[src/rtl/adc_sequencer_pkg.sv]
// adc_sequencer_pkg
//   Shared definitions for the ADC channel sequencer: Wishbone register map,
//   sequencer FSM state encoding and a saturating counter helper.
package adc_sequencer_pkg;

    // Wishbone register addresses (word addresses on wb_adr_i)
    localparam logic [15:0] REG_CTRL     = 16'd0;
    localparam logic [15:0] REG_MASK_LO  = 16'd1;
    localparam logic [15:0] REG_MASK_HI  = 16'd2;
    localparam logic [15:0] REG_SETTLE   = 16'd3;
    localparam logic [15:0] REG_INTERVAL = 16'd4;
    localparam logic [15:0] REG_SWEEPS   = 16'd5;
    localparam logic [15:0] REG_TOERR    = 16'd6;

    typedef enum logic [2:0] {
        ST_IDLE    = 3'd0,
        ST_SETTLE  = 3'd1,
        ST_START   = 3'd2,
        ST_CONVERT = 3'd3,
        ST_EMIT    = 3'd4,
        ST_NEXT    = 3'd5,
        ST_GAP     = 3'd6
    } seq_state_t;

    // Increment that sticks at all-ones instead of wrapping.
    function automatic logic [15:0] sat_inc16(input logic [15:0] value);
        return (value == 16'hFFFF) ? value : value + 16'd1;
    endfunction

endpackage

[src/rtl/adc_sequencer_if.sv]
// adc_sequencer_if
//   Wishbone classic slave bus used to program the ADC sequencer.
//   Signals:
//     wb_cyc_i / wb_stb_i / wb_we_i : cycle, strobe, write enable (master -> slave)
//     wb_adr_i [15:0]                : register address
//     wb_dat_i [15:0]                : write data
//     wb_dat_o [15:0]                : read data (slave -> master)
//     wb_ack_o                       : single-cycle acknowledge
interface adc_sequencer_if;
    logic        wb_cyc_i;
    logic        wb_stb_i;
    logic        wb_we_i;
    logic [15:0] wb_adr_i;
    logic [15:0] wb_dat_i;
    logic [15:0] wb_dat_o;
    logic        wb_ack_o;

    modport master (
        output wb_cyc_i, wb_stb_i, wb_we_i, wb_adr_i, wb_dat_i,
        input  wb_dat_o, wb_ack_o
    );

    modport slave (
        input  wb_cyc_i, wb_stb_i, wb_we_i, wb_adr_i, wb_dat_i,
        output wb_dat_o, wb_ack_o
    );
endinterface

[src/rtl/prio_next_chan.sv]
// prio_next_chan
//   Combinational search for the next enabled channel strictly above the
//   current one.
//   Ports:
//     mask    [31:0] in  : channel enable mask
//     ch      [4:0]  in  : current channel
//     next_ch [4:0]  out : lowest set bit of mask above ch (0 when none)
//     found          out : a higher set bit exists
module prio_next_chan (
    input  logic [31:0] mask,
    input  logic [4:0]  ch,
    output logic [4:0]  next_ch,
    output logic        found
);

    logic [31:0] above;

    generate
        for (genvar gi = 0; gi < 32; gi++) begin : g_above
            assign above[gi] = mask[gi] & (5'(gi) > ch);
        end
    endgenerate

    // Scan downward so the lowest qualifying bit is the last one written.
    always_comb begin
        next_ch = 5'd0;
        found   = 1'b0;
        for (int i = 31; i >= 0; i--) begin
            if (above[i]) begin
                next_ch = 5'(i);
                found   = 1'b1;
            end
        end
    end

endmodule

[src/rtl/adc_sequencer.sv]
// adc_sequencer
//   Sweeps the monitor ADC over the enabled channels in ascending order and
//   emits one {adc_result, adc_channel, adc_strb} sample per channel per sweep.
//   Ports:
//     wb_clk_i, wb_rst_i : clock, synchronous active-high reset
//     wb                 : Wishbone slave (CTRL, MASK_LO/HI, SETTLE, INTERVAL,
//                          SWEEPS ro, TOERR ro / write-to-clear)
//     adc_chmux          : analogue mux select
//     adc_start          : one-cycle conversion start
//     adc_data_valid     : conversion done pulse, adc_data qualified by it
//     adc_result, adc_channel, adc_strb : sample stream to value storage
module adc_sequencer
    import adc_sequencer_pkg::*;
#(
    parameter logic [15:0] SETTLE_DEF   = 16'd64,
    parameter logic [15:0] INTERVAL_DEF = 16'd0,
    parameter logic [15:0] TIMEOUT      = 16'd4096
) (
    input  logic                 wb_clk_i,
    input  logic                 wb_rst_i,
    adc_sequencer_if.slave       wb,
    output logic [4:0]           adc_chmux,
    output logic                 adc_start,
    input  logic                 adc_data_valid,
    input  logic [11:0]          adc_data,
    output logic [11:0]          adc_result,
    output logic [4:0]           adc_channel,
    output logic                 adc_strb
);

    // Register file
    logic        ack_reg;
    logic [15:0] dat_o_reg;
    logic        ctrl_en_reg;
    logic [31:0] mask_reg;
    logic [15:0] settle_reg;
    logic [15:0] interval_reg;
    logic [15:0] sweeps_reg;
    logic [15:0] toerr_reg;
    logic [15:0] rd_data;
    logic        wb_req;
    logic        wb_wr;

    // Sequencer
    seq_state_t  state_reg, state_next;
    logic [4:0]  ch_reg, ch_next;
    logic [31:0] shadow_reg, shadow_next;
    logic [15:0] cnt_reg, cnt_next;
    logic [11:0] sample_reg, sample_next;
    logic [4:0]  chmux_reg;
    logic        strb_reg;
    logic [11:0] result_reg;
    logic [4:0]  channel_reg;
    logic        sweep_done;
    logic        timeout_hit;
    logic        emit_fire;

    // Channel search: first channel of a freshly latched mask, and the
    // successor of the current channel within the sweep's shadow mask.
    logic [4:0]  low_above0;
    logic        low_found_unused;
    logic [4:0]  first_ch;
    logic [4:0]  succ_ch;
    logic        succ_found;

    prio_next_chan u_first (
        .mask    (mask_reg),
        .ch      (5'd0),
        .next_ch (low_above0),
        .found   (low_found_unused)
    );

    prio_next_chan u_succ (
        .mask    (shadow_reg),
        .ch      (ch_reg),
        .next_ch (succ_ch),
        .found   (succ_found)
    );

    // Bit 0 is not covered by the "strictly above" search.
    assign first_ch = mask_reg[0] ? 5'd0 : low_above0;

    // ------------------------------------------------------------------
    // Wishbone slave
    // ------------------------------------------------------------------
    assign wb_req      = wb.wb_cyc_i & wb.wb_stb_i & ~ack_reg;
    assign wb_wr       = wb_req & wb.wb_we_i;
    assign wb.wb_ack_o = ack_reg;
    assign wb.wb_dat_o = dat_o_reg;

    always_comb begin
        rd_data = 16'h0000;
        case (wb.wb_adr_i)
            REG_CTRL:     rd_data = {15'd0, ctrl_en_reg};
            REG_MASK_LO:  rd_data = mask_reg[15:0];
            REG_MASK_HI:  rd_data = mask_reg[31:16];
            REG_SETTLE:   rd_data = settle_reg;
            REG_INTERVAL: rd_data = interval_reg;
            REG_SWEEPS:   rd_data = sweeps_reg;
            REG_TOERR:    rd_data = toerr_reg;
            default:      rd_data = 16'h0000;
        endcase
    end

    always_ff @(posedge wb_clk_i) begin
        if (wb_rst_i) begin
            ack_reg      <= 1'b0;
            dat_o_reg    <= 16'h0000;
            ctrl_en_reg  <= 1'b0;
            mask_reg     <= 32'hFFFF_FFFF;
            settle_reg   <= SETTLE_DEF;
            interval_reg <= INTERVAL_DEF;
            sweeps_reg   <= 16'h0000;
            toerr_reg    <= 16'h0000;
        end else begin
            ack_reg <= wb_req;
            if (wb_req && !wb.wb_we_i) begin
                dat_o_reg <= rd_data;
            end
            if (wb_wr) begin
                case (wb.wb_adr_i)
                    REG_CTRL:     ctrl_en_reg       <= wb.wb_dat_i[0];
                    REG_MASK_LO:  mask_reg[15:0]    <= wb.wb_dat_i;
                    REG_MASK_HI:  mask_reg[31:16]   <= wb.wb_dat_i;
                    REG_SETTLE:   settle_reg        <= wb.wb_dat_i;
                    REG_INTERVAL: interval_reg      <= wb.wb_dat_i;
                    default:      ;
                endcase
            end
            if (sweep_done) begin
                sweeps_reg <= sweeps_reg + 16'd1;
            end
            // A software clear wins over a simultaneous timeout.
            if (wb_wr && (wb.wb_adr_i == REG_TOERR)) begin
                toerr_reg <= 16'h0000;
            end else if (timeout_hit) begin
                toerr_reg <= sat_inc16(toerr_reg);
            end
        end
    end

    // ------------------------------------------------------------------
    // Sequencer FSM
    // ------------------------------------------------------------------
    always_ff @(posedge wb_clk_i) begin
        if (wb_rst_i) begin
            state_reg   <= ST_IDLE;
            ch_reg      <= 5'd0;
            shadow_reg  <= 32'h0;
            cnt_reg     <= 16'h0000;
            sample_reg  <= 12'h000;
            chmux_reg   <= 5'd0;
            strb_reg    <= 1'b0;
            result_reg  <= 12'h000;
            channel_reg <= 5'd0;
        end else begin
            state_reg  <= state_next;
            ch_reg     <= ch_next;
            shadow_reg <= shadow_next;
            cnt_reg    <= cnt_next;
            sample_reg <= sample_next;
            strb_reg   <= emit_fire;
            if (state_next == ST_SETTLE) begin
                chmux_reg <= ch_next;
            end
            if (emit_fire) begin
                result_reg  <= sample_reg;
                channel_reg <= ch_reg;
            end
        end
    end

    always_comb begin
        state_next  = state_reg;
        ch_next     = ch_reg;
        shadow_next = shadow_reg;
        cnt_next    = cnt_reg;
        sample_next = sample_reg;
        sweep_done  = 1'b0;
        timeout_hit = 1'b0;
        emit_fire   = 1'b0;

        case (state_reg)
            ST_IDLE: begin
                if (ctrl_en_reg && (mask_reg != 32'h0)) begin
                    shadow_next = mask_reg;
                    ch_next     = first_ch;
                    cnt_next    = 16'h0000;
                    state_next  = ST_SETTLE;
                end
            end
            ST_SETTLE: begin
                // A settle setting of 0 still spends one cycle here.
                if (({1'b0, cnt_reg} + 17'd1) >= {1'b0, settle_reg}) begin
                    cnt_next   = 16'h0000;
                    state_next = ST_START;
                end else begin
                    cnt_next = cnt_reg + 16'd1;
                end
            end
            ST_START: begin
                cnt_next   = 16'h0000;
                state_next = ST_CONVERT;
            end
            ST_CONVERT: begin
                if (adc_data_valid) begin
                    sample_next = adc_data;
                    state_next  = ST_EMIT;
                end else if (cnt_reg >= (TIMEOUT - 16'd1)) begin
                    // Still emit a sample so the consumer never loses a channel.
                    sample_next = 12'hFFF;
                    timeout_hit = 1'b1;
                    state_next  = ST_EMIT;
                end else begin
                    cnt_next = cnt_reg + 16'd1;
                end
            end
            ST_EMIT: begin
                emit_fire  = 1'b1;
                state_next = ST_NEXT;
            end
            ST_NEXT: begin
                cnt_next = 16'h0000;
                if (succ_found) begin
                    ch_next    = succ_ch;
                    state_next = ST_SETTLE;
                end else begin
                    sweep_done = 1'b1;
                    state_next = ST_GAP;
                end
            end
            ST_GAP: begin
                if (cnt_reg >= interval_reg) begin
                    cnt_next = 16'h0000;
                    if (mask_reg != 32'h0) begin
                        shadow_next = mask_reg;
                        ch_next     = first_ch;
                        state_next  = ST_SETTLE;
                    end else begin
                        state_next = ST_IDLE;
                    end
                end else begin
                    cnt_next = cnt_reg + 16'd1;
                end
            end
            default: begin
                state_next = ST_IDLE;
            end
        endcase

        // Disabling aborts from any state; an in-flight sample is dropped.
        if (!ctrl_en_reg) begin
            state_next  = ST_IDLE;
            sweep_done  = 1'b0;
            timeout_hit = 1'b0;
            emit_fire   = 1'b0;
        end
    end

    assign adc_start   = (state_reg == ST_START);
    assign adc_chmux   = chmux_reg;
    assign adc_strb    = strb_reg;
    assign adc_result  = result_reg;
    assign adc_channel = channel_reg;

endmodule
[src/flat_wrapper.sv]
// flat-port wrapper written by rule: the top's interface ports become plain ports
module adc_sequencer_flat import adc_sequencer_pkg::*;
#(
    parameter logic [15:0] SETTLE_DEF   = 16'd64,
    parameter logic [15:0] INTERVAL_DEF = 16'd0,
    parameter logic [15:0] TIMEOUT      = 16'd4096
)
  (wb_clk_i, wb_rst_i, adc_chmux, adc_start, adc_data_valid, adc_data, adc_result, adc_channel, adc_strb, wb_wb_cyc_i, wb_wb_stb_i, wb_wb_we_i, wb_wb_adr_i, wb_wb_dat_i, wb_wb_dat_o, wb_wb_ack_o);
  adc_sequencer_if wb_i ();
  input  logic wb_clk_i;
  input  logic wb_rst_i;
  output logic [4:0] adc_chmux;
  output logic adc_start;
  input  logic adc_data_valid;
  input  logic [11:0] adc_data;
  output logic [11:0] adc_result;
  output logic [4:0] adc_channel;
  output logic adc_strb;
  input wire logic [$bits(wb_i.wb_cyc_i)-1:0] wb_wb_cyc_i;
  input wire logic [$bits(wb_i.wb_stb_i)-1:0] wb_wb_stb_i;
  input wire logic [$bits(wb_i.wb_we_i)-1:0] wb_wb_we_i;
  input wire logic [$bits(wb_i.wb_adr_i)-1:0] wb_wb_adr_i;
  input wire logic [$bits(wb_i.wb_dat_i)-1:0] wb_wb_dat_i;
  output wire logic [$bits(wb_i.wb_dat_o)-1:0] wb_wb_dat_o;
  output wire logic [$bits(wb_i.wb_ack_o)-1:0] wb_wb_ack_o;
  assign wb_i.wb_cyc_i = wb_wb_cyc_i;
  assign wb_i.wb_stb_i = wb_wb_stb_i;
  assign wb_i.wb_we_i = wb_wb_we_i;
  assign wb_i.wb_adr_i = wb_wb_adr_i;
  assign wb_i.wb_dat_i = wb_wb_dat_i;
  assign wb_wb_dat_o = wb_i.wb_dat_o;
  assign wb_wb_ack_o = wb_i.wb_ack_o;
  adc_sequencer #(.SETTLE_DEF(SETTLE_DEF), .INTERVAL_DEF(INTERVAL_DEF), .TIMEOUT(TIMEOUT)) u_core (.wb_clk_i(wb_clk_i), .wb_rst_i(wb_rst_i), .wb(wb_i), .adc_chmux(adc_chmux), .adc_start(adc_start), .adc_data_valid(adc_data_valid), .adc_data(adc_data), .adc_result(adc_result), .adc_channel(adc_channel), .adc_strb(adc_strb));
endmodule
[config.mk]
export PLATFORM = asap7
export DESIGN_NAME = adc_sequencer_flat
export DESIGN_NICKNAME = d
export VERILOG_FILES = /design/src/rtl/adc_sequencer_pkg.sv /design/src/rtl/adc_sequencer_if.sv /design/src/rtl/prio_next_chan.sv /design/src/rtl/adc_sequencer.sv /design/src/flat_wrapper.sv
export SDC_FILE = /design/constraint.sdc
export NUM_CORES = 1
export LEC_CHECK = 0
export BUFFER_PORTS_ARGS = -buffer_cell BUFx2_ASAP7_75t_R
export CAP_MARGIN = 25
export CORE_ASPECT_RATIO = 0.9
export CORE_MARGIN = 1.5
export CORE_UTILIZATION = 60
export CORNER = TC
export DETAILED_ROUTE_END_ITERATION = 10
export PLACE_DENSITY = 0.81
export SYNTH_ARGS = -nofsm -noshare
export SYNTH_HDL_FRONTEND = slang
export SYNTH_SLANG_ARGS = --single-unit
export TNS_END_PERCENT = 100
[constraint.sdc]
# times in ps, capacitances in fF
create_clock -name wb_clk_i -period 920 [get_ports wb_clk_i]
set_clock_uncertainty 20 [all_clocks]
set_input_delay 92 -clock wb_clk_i [delete_from_list [all_inputs] [get_ports wb_clk_i]]
set_output_delay 92 -clock wb_clk_i [all_outputs]
set_load 0.5 [all_outputs]
==> impl_summary.txt <==
----------------------------------------------------
[STA]
  Max-slew violation count ... 0
  Final setup viols ... 0
  Final clock period utilization by the worst path ... ~76%
  Final sum of negative setup slack ... 0 ps
  Maximum clock frequency ... approximately 1.4 GHz
  Relative max-transition margin ... 13.84%
  Post-layout minimum cycle time ... 703.7 ps
  RSZ-0062 raised after global routing ... false
  Pin slew with the least headroom to its limit ... 275.7 ps
  Number of endpoints with negative hold slack in the final report ... 0
  Final hold slack ... 8.475 ps

[Final layout]
  Count of fill cells added during filler insertion ... 1447
  Register cell area after layout ... 59.49 sq um
  Layout net count ... ~1500
  Number of flip-flops under the largest register name ... 32
  Syn-to-layout area delta ... 6.167%
  Number of inserted diodes ... 0
  Most common cell after layout, fill and taps aside ... DFFHQNx1_ASAP7_75t_R
  Commonest cells after routing, fill and taps aside ... DFFHQNx1_ASAP7_75t_R, INVx1_ASAP7_75t_R, NAND2x1_ASAP7_75t_R
  Footprint of the multi-input gates ... 94.10 sq um
  Share of layout cells above drive strength 1 ... about a third
  Post-Route Utilization ... 64.65%

[Floorplanning]
  Initial core utilization ... 60.89%
  Area of the die ... between 300 and 400 sq um
  Placeable core area ... 275.7 sq um
  Horizontal die dimension ... ~21 um
  Die outline height ... 18.87 um
  Total number of placement rows ... 58
  IO Pins ... 91

[Worst setup path]
  Critical path arrival ... roughly 770 ps
  Maximum fanout along the worst path ... 23
  Start-to-end type of the worst setup path ... flip-flop to flip-flop
  WP data required ... between 900 and 1000 ps
  Crit start category ... flip-flop
  Element type at the critical path end ... flip-flop
  Internal reg-to-reg setup slack ... ~220 ps

[Global route]
  Largest net degree at the start of global routing ... 80
  Overall overflow remaining after global route ... 0
  Vias in the first global route ... 11300
  Overall Global Routing Usage ... 11.59%
  Wire length of the first global-routing pass ... 5971 um

[Clock tree]
  Clock transition time at the flip-flop clock pins of the worst setup and hold paths ... approximately 17 ps
  Quantity of gates resized following cts ... 0
  Longest Clk Path Bufs ... 3
  CTS root buf ... BUFx4_ASAP7_75t_R
  Num CTS Buffers ... 25
  Number of clock sinks ... between 200 and 250
  Clk Latency, worst-skew pair ... between 90 and 100 ps
  Clock tree from TritonCTS ... built
  H-tree level count ... 1

[Pwr]
  Combinational cell fraction of total power ... under 10%
  Post-layout power ... between 500 and 600 uW
  Total power divided by cell area ... between 2000 and 3000 mW/mm^2
  Maximum vdd drop ... 1106 uV
  Int Pwr ... slightly below 400 uW
  Proportion of power drawn by the clock network ... approximately 44%
  Net switching power figure ... 107.9 uW
  Share of total power in sequential cells ... between 50% and 60%
  Switch share ... between 20% and 30%
  Leak pwr ... 180.1 nW

[Logic synthesis]
  Library cells used by synthesis ... 42
  Area fraction of the dominant cell type after synthesis ... 35.44%
  Synthesis warning total ... 1
  Library cell occupying the most area in the post-synthesis netlist ... DFFHQNx1_ASAP7_75t_R
  Net count after synthesis ... 1417
  Cells after Synth ... 1367
  Synthesized area divided by synthesized cell count ... roughly 0.12 sq um
  Number of storage elements in the synthesis netlist ... 204
  Synth top area cells ... DFFHQNx1_ASAP7_75t_R, NAND2x1_ASAP7_75t_R, OA211x2_ASAP7_75t_R, AO21x1_ASAP7_75t_R, INVx1_ASAP7_75t_R
  Post-synthesis instance area ... ~170 sq um
  Sequential area share after synthesis ... roughly 35%

[Route]
  Final ANT Viol Nets ... 0
  Total via count after detailed routing ... 13080
  Wire per inst ... 2.556 um
  Post-route DRC violation count ... 0
  Routed Wire Length ... 3923 um
  Avg Vias per Cell ... 8.521
  Initial drt markers ... 459
  Number of detailed-route iterations in the first pass ... 4

[Run]
  Maximum Capacitance Violations ... 0

[Min path]
  Hold crit path type ... input pin to flip-flop

[Placed design]
  HPWL after DPL ... ~2900 um
  Last weighted congestion value of the routability-driven placer ... between 0.6 and 0.7
  Port Buffer Count ... 90

[Run status]
  Outcome ... finished, final reports clean

----------------------------------------------------
final timing paths:
check / startpoint / end / depth (start not counted)
worst min register to register: u_core.wb.wb_dat_o[10] / u_core.wb.wb_dat_o[10] / 1
worst min-delay path: adc_data[9] / u_core.sample_reg[9] / 4
worst max register to register: u_core.ch_reg[2] / u_core.sweeps_reg[15] / 11
worst max-delay path: u_core.ch_reg[2] / u_core.sweeps_reg[15] / 11
routing by layer:
layer  vias up  share of wire, %  global-route usage [%]  wire [um]
M7           -                 0                       0          0
M6           0                 0                       0          0
M5           0               3.1                   2.387        121
M4         139                13                   2.768        516
M3        1078                47                   22.70       1836
M2        6976                37                   28.56       1449
M1        4887                 -                       -          -
area by class of cell:
type | count | share of cell area (%)
clock inverter | 4 | 0.1636
inverter | 180 | 4.434
timing repair buffer | 96 | 3.968
sequential | 204 | 33.38
tap | 116 | 1.898
clock buffer | 37 | 3.362
multi-input combinational | 898 | 52.80
cell families (layout without fill, tap and decap cells):
family / after synthesis / after routing / share of synthesized area [%]
xor gates and xnor gates: 15 / 15 / 1.433
DFF: 204 / 204 / 35.44
adders and majority gates: 4 / 4 / 0.3127
and+or+nand+nor: 470 / 470 / 25.53
AOI/OAI and AO/OA: 409 / 409 / 28.78
buffers and inverters: 265 / 317 / 8.511
critical path: stages, from the launching register on:
cell and delay [ps]:
DFFHQNx1_ASAP7_75t_R 115, NAND3x1_ASAP7_75t_R 72, AOI211x1_ASAP7_75t_R 51, OR4x1_ASAP7_75t_R 55
OR4x1_ASAP7_75t_R 45, OR3x1_ASAP7_75t_R 71, OR5x1_ASAP7_75t_R 66, OR5x1_ASAP7_75t_R 58
OR3x1_ASAP7_75t_R 40, OR2x2_ASAP7_75t_R 29, XOR2x2_ASAP7_75t_R 33, AND2x2_ASAP7_75t_R 19
stage by stage:
step                worst slack (ps)  instances  cell area, sq um
floorplan                      362.8       1367             167.9
global placement               247.4       1493             171.9
detailed placement             229.3       1493             171.9
CTS                            226.8       1535             178.2
global route                   201.9       1535             178.2
finish                         216.3       1535             178.2
synthesized netlist by cell type:
cell type and count:
BUFx4f_ASAP7_75t_R 1, AND4x1_ASAP7_75t_R 23, OR2x2_ASAP7_75t_R 43, AO22x1_ASAP7_75t_R 9, OR4x2_ASAP7_75t_R 2, BUFx2_ASAP7_75t_R 80, AND3x1_ASAP7_75t_R 44, AOI221x1_ASAP7_75t_R 4
AO31x2_ASAP7_75t_R 3, NOR2x1_ASAP7_75t_R 56, OR5x1_ASAP7_75t_R 10, XNOR2x2_ASAP7_75t_R 9, OA22x2_ASAP7_75t_R 15, AND2x2_ASAP7_75t_R 41, DFFHQNx1_ASAP7_75t_R 204, OA222x2_ASAP7_75t_R 18
AND5x2_ASAP7_75t_R 1, OA31x2_ASAP7_75t_R 1, AOI22x1_ASAP7_75t_R 2, INVx1_ASAP7_75t_R 180, OR3x1_ASAP7_75t_R 64, BUFx6f_ASAP7_75t_R 2, AO21x1_ASAP7_75t_R 100, NOR3x1_ASAP7_75t_R 3
AO221x1_ASAP7_75t_R 24, OAI21x1_ASAP7_75t_R 28, OA21x2_ASAP7_75t_R 40, BUFx3_ASAP7_75t_R 2, NAND2x1_ASAP7_75t_R 159, NAND3x1_ASAP7_75t_R 4, OA211x2_ASAP7_75t_R 119, OR4x1_ASAP7_75t_R 19
AOI21x1_ASAP7_75t_R 13, AO33x2_ASAP7_75t_R 2, XOR2x2_ASAP7_75t_R 6, AOI211x1_ASAP7_75t_R 10, AO211x2_ASAP7_75t_R 1, OAI22x1_ASAP7_75t_R 4, MAJx2_ASAP7_75t_R 4, OA33x2_ASAP7_75t_R 2
AND2x4_ASAP7_75t_R 1, AO32x1_ASAP7_75t_R 14
repair_timing:
action	CTS	global route
endpoints found under the setup margin	0	0
setup buffers	0	0
hold buffers	1	0
hold endpoints to repair	1	0
power groups by stage:
| stage | registers, mW | logic, mW | clock network, mW |
|---|---|---|---|
| after floorplan | 0.273 | 0.0102 | 0 |
| after global placement | 0.274 | 0.0167 | 0 |
| after detailed placement | 0.274 | 0.0168 | 0 |
| after global routing | 0.264 | 0.0177 | 0.231 |
| final | 0.265 | 0.0169 | 0.222 |
| after CTS | 0.265 | 0.0168 | 0.222 |
Power figures use the tool's default switching activity.
